File: src/rtl/adc_capture_wr.sv
// -----------------------------------------------------------------------------
// adc_capture_wr
//
// Capture write controller. A capture request arms it. It then writes exactly
// DEPTH samples into the capture memory at addresses 0 .. DEPTH-1 and raises
// capture_done so the downstream packet read controller can start reading.
//
// Optional feature macro: ADC_CAP_SELF_TEST_EN
//   defined   -> self_test_mode replaces ADC data with a counting pattern
//                (the current address, zero-extended) and accepts a sample
//                on every CAPTURE cycle.
//   undefined -> self_test_mode is ignored. The port is kept for pin
//                compatibility.
//
// Ports
//   clk             in   capture clock, rising edge
//   rst             in   synchronous active-high reset
//   capture_start   in   one-cycle request: IDLE/DONE -> CAPTURE
//   capture_again   in   one-cycle request: DONE -> CAPTURE only
//   self_test_mode  in   level, selects counting pattern (macro permitting)
//   adc_data        in   [DATA_W-1:0] ADC sample
//   adc_valid       in   sample qualifier
//   mem_wr_en       out  one-cycle write strobe per accepted sample
//   mem_wr_addr     out  [ADDR_W-1:0] write address
//   mem_wr_data     out  [DATA_W-1:0] write data
//   capture_busy    out  high while capturing
//   capture_done    out  high from the final write until the next capture
//   wr_count        out  [ADDR_W:0] samples written in the current capture
//   state_dbg       out  [1:0] FSM state (0 IDLE, 1 CAPTURE, 2 DONE)
//
// Sample handshake: the ADC stream has no backpressure. A sample is accepted
// in any CAPTURE cycle where adc_valid is 1, or in every CAPTURE cycle while
// self-test is active. Samples seen outside CAPTURE are dropped. Each accepted
// sample produces exactly one mem_wr_en pulse on the following cycle, carrying
// that sample's address and data.
// -----------------------------------------------------------------------------
module adc_capture_wr #(
  parameter int DATA_W = 18,
  parameter int ADDR_W = 14,
  parameter int DEPTH  = 16384
) (
  input  logic              clk,
  input  logic              rst,
  input  logic              capture_start,
  input  logic              capture_again,
  input  logic              self_test_mode,
  input  logic [DATA_W-1:0] adc_data,
  input  logic              adc_valid,
  output logic              mem_wr_en,
  output logic [ADDR_W-1:0] mem_wr_addr,
  output logic [DATA_W-1:0] mem_wr_data,
  output logic              capture_busy,
  output logic              capture_done,
  output logic [ADDR_W:0]   wr_count,
  output logic [1:0]        state_dbg
);

  typedef enum logic [1:0] {
    ST_IDLE    = 2'd0,
    ST_CAPTURE = 2'd1,
    ST_DONE    = 2'd2
  } state_e;

  // The sample counter is one bit wider than the address so that it can hold
  // DEPTH itself when DEPTH == 2**ADDR_W. It doubles as the write address.
  localparam logic [ADDR_W:0] LAST_CNT = (ADDR_W+1)'(DEPTH - 1);
  localparam logic [ADDR_W:0] CNT_ONE  = (ADDR_W+1)'(1);

  state_e            state_q, state_d;
  logic [ADDR_W:0]   cnt_q, cnt_d;
  logic              wr_en_q, wr_en_d;
  logic [ADDR_W-1:0] addr_q, addr_d;
  logic [DATA_W-1:0] data_q, data_d;
  logic              busy_q, busy_d;
  logic              done_q, done_d;

  logic st_sel;
  logic accept;
  logic last_sample;
  logic restart;

`ifdef ADC_CAP_SELF_TEST_EN
  assign st_sel = self_test_mode;
`else
  logic unused_self_test_mode;
  assign unused_self_test_mode = self_test_mode;
  assign st_sel = 1'b0;
`endif

  assign accept      = (state_q == ST_CAPTURE) && (adc_valid || st_sel);
  assign last_sample = accept && (cnt_q == LAST_CNT);
  // capture_again is only honoured from DONE. Both requests together still
  // give one restart because they feed a single OR.
  assign restart     = ((state_q == ST_IDLE) && capture_start) ||
                       ((state_q == ST_DONE) && (capture_start || capture_again));

  // State and output registers
  always_ff @(posedge clk) begin
    if (rst) begin
      state_q <= ST_IDLE;
      cnt_q   <= '0;
      wr_en_q <= 1'b0;
      addr_q  <= '0;
      data_q  <= '0;
      busy_q  <= 1'b0;
      done_q  <= 1'b0;
    end else begin
      state_q <= state_d;
      cnt_q   <= cnt_d;
      wr_en_q <= wr_en_d;
      addr_q  <= addr_d;
      data_q  <= data_d;
      busy_q  <= busy_d;
      done_q  <= done_d;
    end
  end

  // Next-state logic. Requests are not examined in CAPTURE, so a capture
  // always runs to completion.
  always_comb begin
    state_d = state_q;
    case (state_q)
      ST_IDLE:    if (capture_start)                  state_d = ST_CAPTURE;
      ST_CAPTURE: if (last_sample)                    state_d = ST_DONE;
      ST_DONE:    if (capture_start || capture_again) state_d = ST_CAPTURE;
      default:                                        state_d = ST_IDLE;
    endcase
  end

  // Output / datapath next values. Busy and done follow the next state so
  // that the final write cycle already shows done=1, busy=0.
  always_comb begin
    wr_en_d = 1'b0;
    addr_d  = addr_q;
    data_d  = data_q;
    cnt_d   = cnt_q;
    busy_d  = (state_d == ST_CAPTURE);
    done_d  = (state_d == ST_DONE);
    if (restart) begin
      cnt_d = '0;
    end else if (accept) begin
      wr_en_d = 1'b1;
      addr_d  = cnt_q[ADDR_W-1:0];
      data_d  = st_sel ? DATA_W'(cnt_q[ADDR_W-1:0]) : adc_data;
      cnt_d   = cnt_q + CNT_ONE;
    end
  end

  assign mem_wr_en    = wr_en_q;
  assign mem_wr_addr  = addr_q;
  assign mem_wr_data  = data_q;
  assign capture_busy = busy_q;
  assign capture_done = done_q;
  assign wr_count     = cnt_q;
  assign state_dbg    = state_q;

endmodule

File: config.mk
export PLATFORM = asap7
export DESIGN_NAME = adc_capture_wr
export DESIGN_NICKNAME = d
export VERILOG_FILES = /design/src/rtl/adc_capture_wr.sv
export SDC_FILE = /design/constraint.sdc
export NUM_CORES = 1
export LEC_CHECK = 0
export ABC_AREA = 1
export BUFFER_PORTS_ARGS = -buffer_cell BUFx4_ASAP7_75t_R
export CAP_MARGIN = 25
export CORE_ASPECT_RATIO = 1.75
export CORE_MARGIN = 1
export CORE_UTILIZATION = 58
export CORNER = WC
export CTS_BUF_LIST = BUFx2_ASAP7_75t_R BUFx4_ASAP7_75t_R BUFx8_ASAP7_75t_R
export CTS_CLUSTER_DIAMETER = 5
export DETAILED_ROUTE_END_ITERATION = 10
export PLACE_DENSITY = 0.92
export SLEW_MARGIN = 20
export SYNTH_ARGS = -nofsm -noshare
export SYNTH_HDL_FRONTEND = slang
export SYNTH_SLANG_ARGS = --single-unit
File: constraint.sdc
# times in ps, capacitances in fF
create_clock -name clk -period 590 [get_ports clk]
set_input_delay 59 -clock clk [delete_from_list [all_inputs] [get_ports clk]]
set_output_delay 59 -clock clk [all_outputs]
set_load 10 [all_outputs]
==> results by group, run 1 <==
Global route
  – GR peak layer: M3
  – First-pass GRT wire length: 994 um
  – GRT Total Usage: 8.59%
  – Largest net degree at the start of global routing: 33
  – Vias in the first global route: 2212
  – GRT M2 Usage: 16.1%
  – GR Layer Usage M4: 2.90%
  – Overflow after GRT: 0
  – M3 usage: 19.0%

Synth
  – Sequential share of the synthesized area: 46.2%
  – Distinct cells, synth: 25
  – Yosys warning count: 1
  – Synth Register Bits: 50
  – Syn avg cell area: 0.127 sq um
  – Syn Std Cell Area: 31.6 sq um
  – Synthesized instance count: 248
  – Synth Net Count: 272

Setup path
  – Critical Path Source Type: register
  – Reg2reg path depth: 5
  – Crit path max-delay family: buffers and inverters
  – CP Buf/Inv Count: 3
  – Critical path's slowest cell: DFFHQNx1
  – WP data arrival: 496 ps
  – Reg2reg setup slack: 157 ps
  – Critical R2R Launch: state_dbg[0]
  – Crit Path Max Fanout: 22
  – Levels on crit path: 5
  – Worst EP required: 652 ps
  – Crit-path max cell delay: 119 ps
  – Reg2reg end: mem_wr_addr[6]
  – Worst setup EP type: register
  – WS Path Type: reg -> reg
  – CP Cell Sequence: INVx4 > NAND3x2 > INVx2 > BUFx2 > OA21x2

Run
  – Max_cap viols: 0

Pwr
  – Clock Power Share: 23.0%
  – Sw Pwr: 0.0480 mW
  – Sw frac: 29.9%
  – Pleak: 606 nW
  – PwrDens: 3900 nW/um^2
  – Comb pwr share: 24.3%
  – Int Power: 0.112 mW
  – Reg power frac: 52.7%
  – Final Total Pwr: 0.161 mW
  – Max VDD drop: 0.00267 V

Placement
  – Final HPWL DP: 476 um
  – PortBufs: 74
  – Placer's final routability congestion estimate: 0.542
  – Post-place setup slack: 169 ps

Finish
  – Final nets: 345
  – Filler cells: 272
  – Inserted Diodes: 0
  – Share of cells above drive strength 1: 51.9%
  – Area growth syn-to-layout: 30.5%

Min path
  – Hold path startpoint: rst
  – Worst hold path class: in -> reg
  – WHS Endpoint: state_dbg[0]
  – Hold depth: 3

Timing
  – Worst-Margin Slew: 174 ps
  – Layout Skew: 10.1 ps
  – Max Fclk: 2.31 GHz
  – Final setup fails: 0
  – Relative slew slack: 45.6%
  – Setup tns final: 0 ps
  – Final cycle utilization of the critical path: 73.5%
  – Max Transition Viols Final: 0
  – RSZ-0062 raised after global routing: no
  – Min Clock Period, post-route: 433 ps
  – Worst setup margin: 157 ps
  – Final Hold Vio Count: 0

Clocking
  – Skew-Pair Late Insertion Delay: 85 ps
  – Post-CTS sizing: 0
  – Clk slew on worst S/H paths: 67 ps
  – Clock sink total: 50
  – CTS H-Tree Depth: 2
  – CTS hold repair buffers: 1
  – Post-CTS Setup Repair Bufs: 0
  – CTS max path bufs: 2
  – Buffer type at the clock tree root: BUFx2
  – Num CTS Buffers: 5
  – TritonCTS clock tree: done

Floorplanning
  – # IOs: 76
  – Core area: 52.1 sq um
  – Std cell rows: 35
  – Die Wd: 7.58 um
  – Initial Util: 60.6%
  – Total Die Area: 89.1 sq um
  – Die height: 11.8 um

Detailed routing
  – Initial DRC count: 41
  – Vias/cell: 5.75
  – Drt wl/cell: 1.56 um
  – First-pass iteration count of the detailed router: 2
  – WL final: 613 um
  – DRC violation count after routing: 0
  – Via count: 2254
  – Antenna Nets Post-Route: 0

Status
  – Status: completed
area by class of cell:
cell class / count / area (sq um) / share of cell area, %
Sequential cell: 50 / 14.6 / 35.4
Multi-Input combinational cell: 130 / 13.5 / 32.7
Timing Repair Buffer: 79 / 7.92 / 19.2
Inverter: 55 / 2.48 / 6.02
Tap cell: 70 / 2.04 / 4.96
Clock buffer: 7 / 0.612 / 1.49
Clock inverter: 1 / 0.0583 / 0.142
worst register-to-register path, stage by stage, from the launching register on:
cell	delay, ps
DFFHQNx1	119
INVx4	29
NAND3x2	46
INVx2	65
BUFx2	94
OA21x2	59
cells in the final DEF (no fill, tap or decap):
cell | Yosys | routed
AND2x2 | 4 | 4
AND2x4 | 1 | 1
AND3x1 | 4 | 4
AO21x1 | 6 | 6
AOI211x1 | 1 | 1
AOI21x1 | 7 | 7
BUFx2 | 12 | 11
BUFx4 | 0 | 74
BUFx8 | 0 | 1
DFFHQNx1 | 50 | 50
INVx1 | 52 | 52
INVx2 | 2 | 3
INVx4 | 1 | 1
NAND2x1 | 12 | 12
NAND2x2 | 1 | 1
NAND3x1 | 1 | 1
NAND3x2 | 1 | 1
NOR2x1 | 16 | 16
NOR2x2 | 3 | 3
NOR3x1 | 1 | 1
OA211x2 | 1 | 1
OA21x2 | 64 | 64
OAI21x1 | 4 | 4
OR2x2 | 1 | 1
OR4x1 | 1 | 1
XOR2x2 | 1 | 1
synthesized netlist by cell type:
library cell,n,area [sq um]
AO21x1,6,0.525
OR4x1,1,0.102
NOR2x2,3,0.437
OR2x2,1,0.0875
OA211x2,1,0.117
AND2x2,4,0.350
OA21x2,64,6.53
BUFx6f,1,0.146
NOR3x1,1,0.160
NOR2x1,16,1.40
INVx2,2,0.117
INVx1,52,2.27
AND2x4,1,0.146
DFFHQNx1,50,14.6
NAND2x2,1,0.146
AOI21x1,7,0.816
AND3x1,4,0.350
BUFx2,12,0.875
XOR2x2,1,0.160
INVx4,1,0.0875
NAND3x2,1,0.292
NAND2x1,12,1.05
OAI21x1,4,0.467
NAND3x1,1,0.160
AOI211x1,1,0.175
metrics by stage:
stage	hold WS [ps]	area, sq um	instances	utilization [%]
floorplan	50.3	31.6	248	-
global route	3.32	41.2	392	79.1
CTS	7.18	41.2	392	79.1
finish	8.08	41.2	392	79.1
global placement	87.7	40.4	383	77.6
detailed placement	87.5	40.4	383	77.6
power by group through the flow:
stage / Clock, mW / Combinational, mW / Sequential [mW]
3_5_place_dp: 0 / 0.0391 / 0.0880
3_3_place_gp: 0 / 0.0388 / 0.0879
5_1_grt: 0.0390 / 0.0403 / 0.0849
2_1_floorplan: 0 / 0.0286 / 0.0879
6_report: 0.0369 / 0.0390 / 0.0847
4_1_cts: 0.0369 / 0.0393 / 0.0847
flip-flops by register name, summed over array words and instances (netlist names):
register and flops:
state_dbg 2, mem_wr_data 18, wr_count 15, mem_wr_addr 14
mem_wr_en 1
cells by family (layout without fill, tap and decap cells):
family	count (synthesis)	in the layout	share of synthesized area [%]
AO/OA/AOI/OAI	83	83	27.4
AND/OR/NAND/NOR	46	46	14.8
XOR/XNOR	1	1	0.508
buffers and inverters	68	142	11.1
flip-flops	50	50	46.2
routing by layer:
metal	part of all wire, %	wire length [um]	vias up
M1	-	-	914
M2	34	210	1178
M3	53	326	124
M4	6.9	42	38
M5	5.4	33	0
M6	0	0	0
M7	0	0	-
worst max-delay path by stage:
stage                             from               to
final                     state_dbg[0]   mem_wr_addr[6]
after global routing      state_dbg[0]   mem_wr_addr[6]
after CTS                 state_dbg[0]   mem_wr_addr[6]
after detailed placement  state_dbg[0]  mem_wr_addr[12]
after global placement    state_dbg[0]  mem_wr_addr[12]
after floorplan           state_dbg[1]     wr_count[12]
(Power assumes the default switching activity.)
==> run 2: changes to the inputs <==
Settings changed: ABC_AREA 1 to 0, CORE_UTILIZATION 58 to 54, PLACE_DENSITY 0.92 to 0.86.
Clock period 590 ps to 452 ps, I/O delays scaled along.
==> run 2 against run 1 <==
- worst setup slack got worse by 140 ps
- combinational power increased by 19%
- utilization decreased by 10 points
- synthesized area increased by 3.2%
- worst hold slack improved by 16 ps
- final cell count decreased by 1.3%
- global-route usage decreased by 1.1 points
- sequential power increased by 31%
- die area increased by 8.4%
==> results by group, run 2 <==
Finish
  – Final nets: 337
  – Inserted Diodes: 0
  – Share of cells above drive strength 1: 50.8%
  – Most frequent cells in the layout: BUFx4 (74), INVx1 (50), DFFHQNx1 (50)
  – Commonest non-fill, non-tap cell in the layout: BUFx4
  – Max reg flops: 18
  – Filler cells: 319
  – Cell area after layout: 40.1 sq um
  – Util after Layout: 68.8%
  – Area growth syn-to-layout: 23.2%

Setup path
  – Critical R2R Launch: wr_count[3]
  – WP data arrival: 500 ps
  – Worst EP required: 516 ps
  – Levels on crit path: 5
  – Reg2reg path depth: 5
  – Worst setup EP type: register
  – Crit-path max cell delay: 105 ps
  – Reg2reg end: wr_count[11]
  – Critical Path Source Type: register
  – CP Cell Sequence: OR4x1 > OR4x1 > OR5x1 > XNOR2x2 > AND2x2
  – Reg2reg setup slack: 16 ps
  – Most used cell along the critical path: OR4x1
  – CP Buf/Inv Count: 0
  – Crit path from: wr_count[3]
  – Critical path's slowest cell: OR4x1
  – CP Capture Point: wr_count[11]
  – WS Path Type: reg -> reg
  – Crit path max-delay family: simple AND/OR/NAND/NOR gates
  – Crit Path Max Fanout: 12

Floorplanning
  – Core area: 58.3 sq um
  – # IOs: 76
  – Std cell rows: 37
  – Die Wd: 7.87 um
  – Die height: 12.3 um
  – Total Die Area: 96.6 sq um
  – Initial Util: 55.9%

Synth
  – Yosys top cell area share: 44.8%
  – Most frequent cell after synthesis: INVx1
  – Largest cells by area after synthesis: DFFHQNx1 (45%), OA211x2 (11%), BUFx2 (10%)
  – Syn Std Cell Area: 32.6 sq um
  – Synth Register Bits: 50
  – Distinct cells, synth: 20
  – Sequential share of the synthesized area: 44.8%
  – Dominant synthesized flop cell: DFFHQNx1
  – Synthesized instance count: 269
  – Synth top cells by count: INVx1 (52), DFFHQNx1 (50), BUFx2 (45)
  – Yosys warning count: 1
  – Syn avg cell area: 0.121 sq um
  – Asr flop ratio synth: 0%
  – Synth Net Count: 293
  – Synth area leader: DFFHQNx1

Clocking
  – CTS max path bufs: 2
  – Clk slew on worst S/H paths: 59 ps
  – Num CTS Buffers: 5
  – Buffer type at the clock tree root: BUFx2
  – Post-CTS sizing: 0
  – Clock sink total: 50
  – Post-CTS Setup Repair Bufs: 0
  – Skew-Pair Late Insertion Delay: 84 ps
  – CTS H-Tree Depth: 2
  – CTS hold repair buffers: 3
  – TritonCTS clock tree: done

Detailed routing
  – Vias/cell: 5.59
  – DRC violation count after routing: 0
  – Antenna Nets Post-Route: 0
  – Via count: 2164
  – Initial DRC count: 35
  – First-pass iteration count of the detailed router: 4
  – WL final: 563 um
  – Drt wl/cell: 1.45 um

Pwr
  – Sw frac: 29.6%
  – Pleak: 614 nW
  – Final Total Pwr: 0.199 mW
  – PwrDens: 4960 nW/um^2
  – Int Power: 0.139 mW
  – Reg power frac: 55.8%
  – Comb pwr share: 23.4%
  – Sw Pwr: 0.0588 mW
  – Clock Power Share: 20.9%
  – Max VDD drop: 0.00326 V

Status
  – Status: completed

Run
  – Max_cap viols: 0

Timing
  – WHS: 24.0 ps
  – Min Clock Period, post-route: 436 ps
  – Final cycle utilization of the critical path: 96.4%
  – Setup tns final: 0 ps
  – Relative slew slack: 50.5%
  – Final Hold Vio Count: 0
  – Layout Skew: 8.72 ps
  – Worst-Margin Slew: 158 ps
  – Final setup fails: 0
  – Max Fclk: 2.30 GHz
  – Max Transition Viols Final: 0
  – RSZ-0062 raised after global routing: no

Global route
  – Overflow after GRT: 0
  – Largest net degree at the start of global routing: 38
  – GRT Total Usage: 7.54%
  – Vias in the first global route: 2102
  – First-pass GRT wire length: 914 um

Min path
  – Worst hold path class: in -> reg

Placement
  – Placer's final routability congestion estimate: 0.560
  – Cell Area, Placed: 39.4 sq um
  – PortBufs: 74
  – Final HPWL DP: 431 um
[run 2: changes by cell type after synthesis, moves of 9 or more]
cell,change
OR2x2,+19
OR4x1,+9
OA21x2,-63
BUFx2,+33
NOR2x1,-15
OA211x2,+31
[run 2: power by group through the flow]
| stage | Sequential (mW) | Combinational [mW] | Clock, mW |
|---|---|---|---|
| 2_1_floorplan | 0.115 | 0.0374 | 0 |
| 3_3_place_gp | 0.115 | 0.0463 | 0 |
| 3_5_place_dp | 0.115 | 0.0465 | 0 |
| 4_1_cts | 0.111 | 0.0468 | 0.0425 |
| 5_1_grt | 0.111 | 0.0481 | 0.0462 |
| 6_report | 0.111 | 0.0464 | 0.0415 |
[run 2: metal layers]
metal,global-route usage [%],vias up,wire (um)
M4,3.55,50,47
M3,15.6,104,278
M2,13.8,1107,194
M1,-,903,-
M6,0,0,0
M5,4.02,0,42
M7,0,-,0
[run 2: cell families (layout without fill, tap and decap cells)]
kind of cell | count (synthesis) | in the layout | share of synthesized area (%)
XOR/XNOR | 6 | 6 | 3.00
buffers and inverters | 99 | 143 | 17.8
flip-flops | 50 | 50 | 44.8
AND/OR/NAND/NOR | 76 | 76 | 21.0
AO/OA/AOI/OAI | 38 | 38 | 13.4
[run 2: through the flow]
step / std cells / setup WS, ps
2_1_floorplan: 269 / 21.7
3_3_place_gp: 377 / 24.5
3_5_place_dp: 377 / 24.3
4_1_cts: 387 / 15.2
5_1_grt: 387 / 4.21
6_report: 387 / 16.5
[run 2: worst register-to-register path, delay by kind of cell (launching register included)]
family	cells	stage delay (ps)
simple gates	4	280
flops	1	91
xor+xnor	1	46
[run 2: cell type report]
cell class | instances | area, sq um | share of cell area [%]
Clock buffer | 7 | 0.510 | 1.27
Inverter | 52 | 2.30 | 5.74
Multi-Input combinational cell | 120 | 12.2 | 30.4
Sequential cell | 50 | 14.6 | 36.4
Tap cell | 74 | 2.16 | 5.38
Timing Repair Buffer | 84 | 8.37 | 20.9
[run 2: how the worst min path moves through the flow]
stage,startpoint,cells after the start,endpoint,slack [ps]
2_1_floorplan,rst,1,state_dbg[1],37
3_3_place_gp,rst,2,state_dbg[1],73
3_5_place_dp,rst,2,state_dbg[1],75
4_1_cts,capture_start,4,state_dbg[1],19
5_1_grt,capture_start,4,state_dbg[1],16
6_report,capture_start,4,state_dbg[1],24
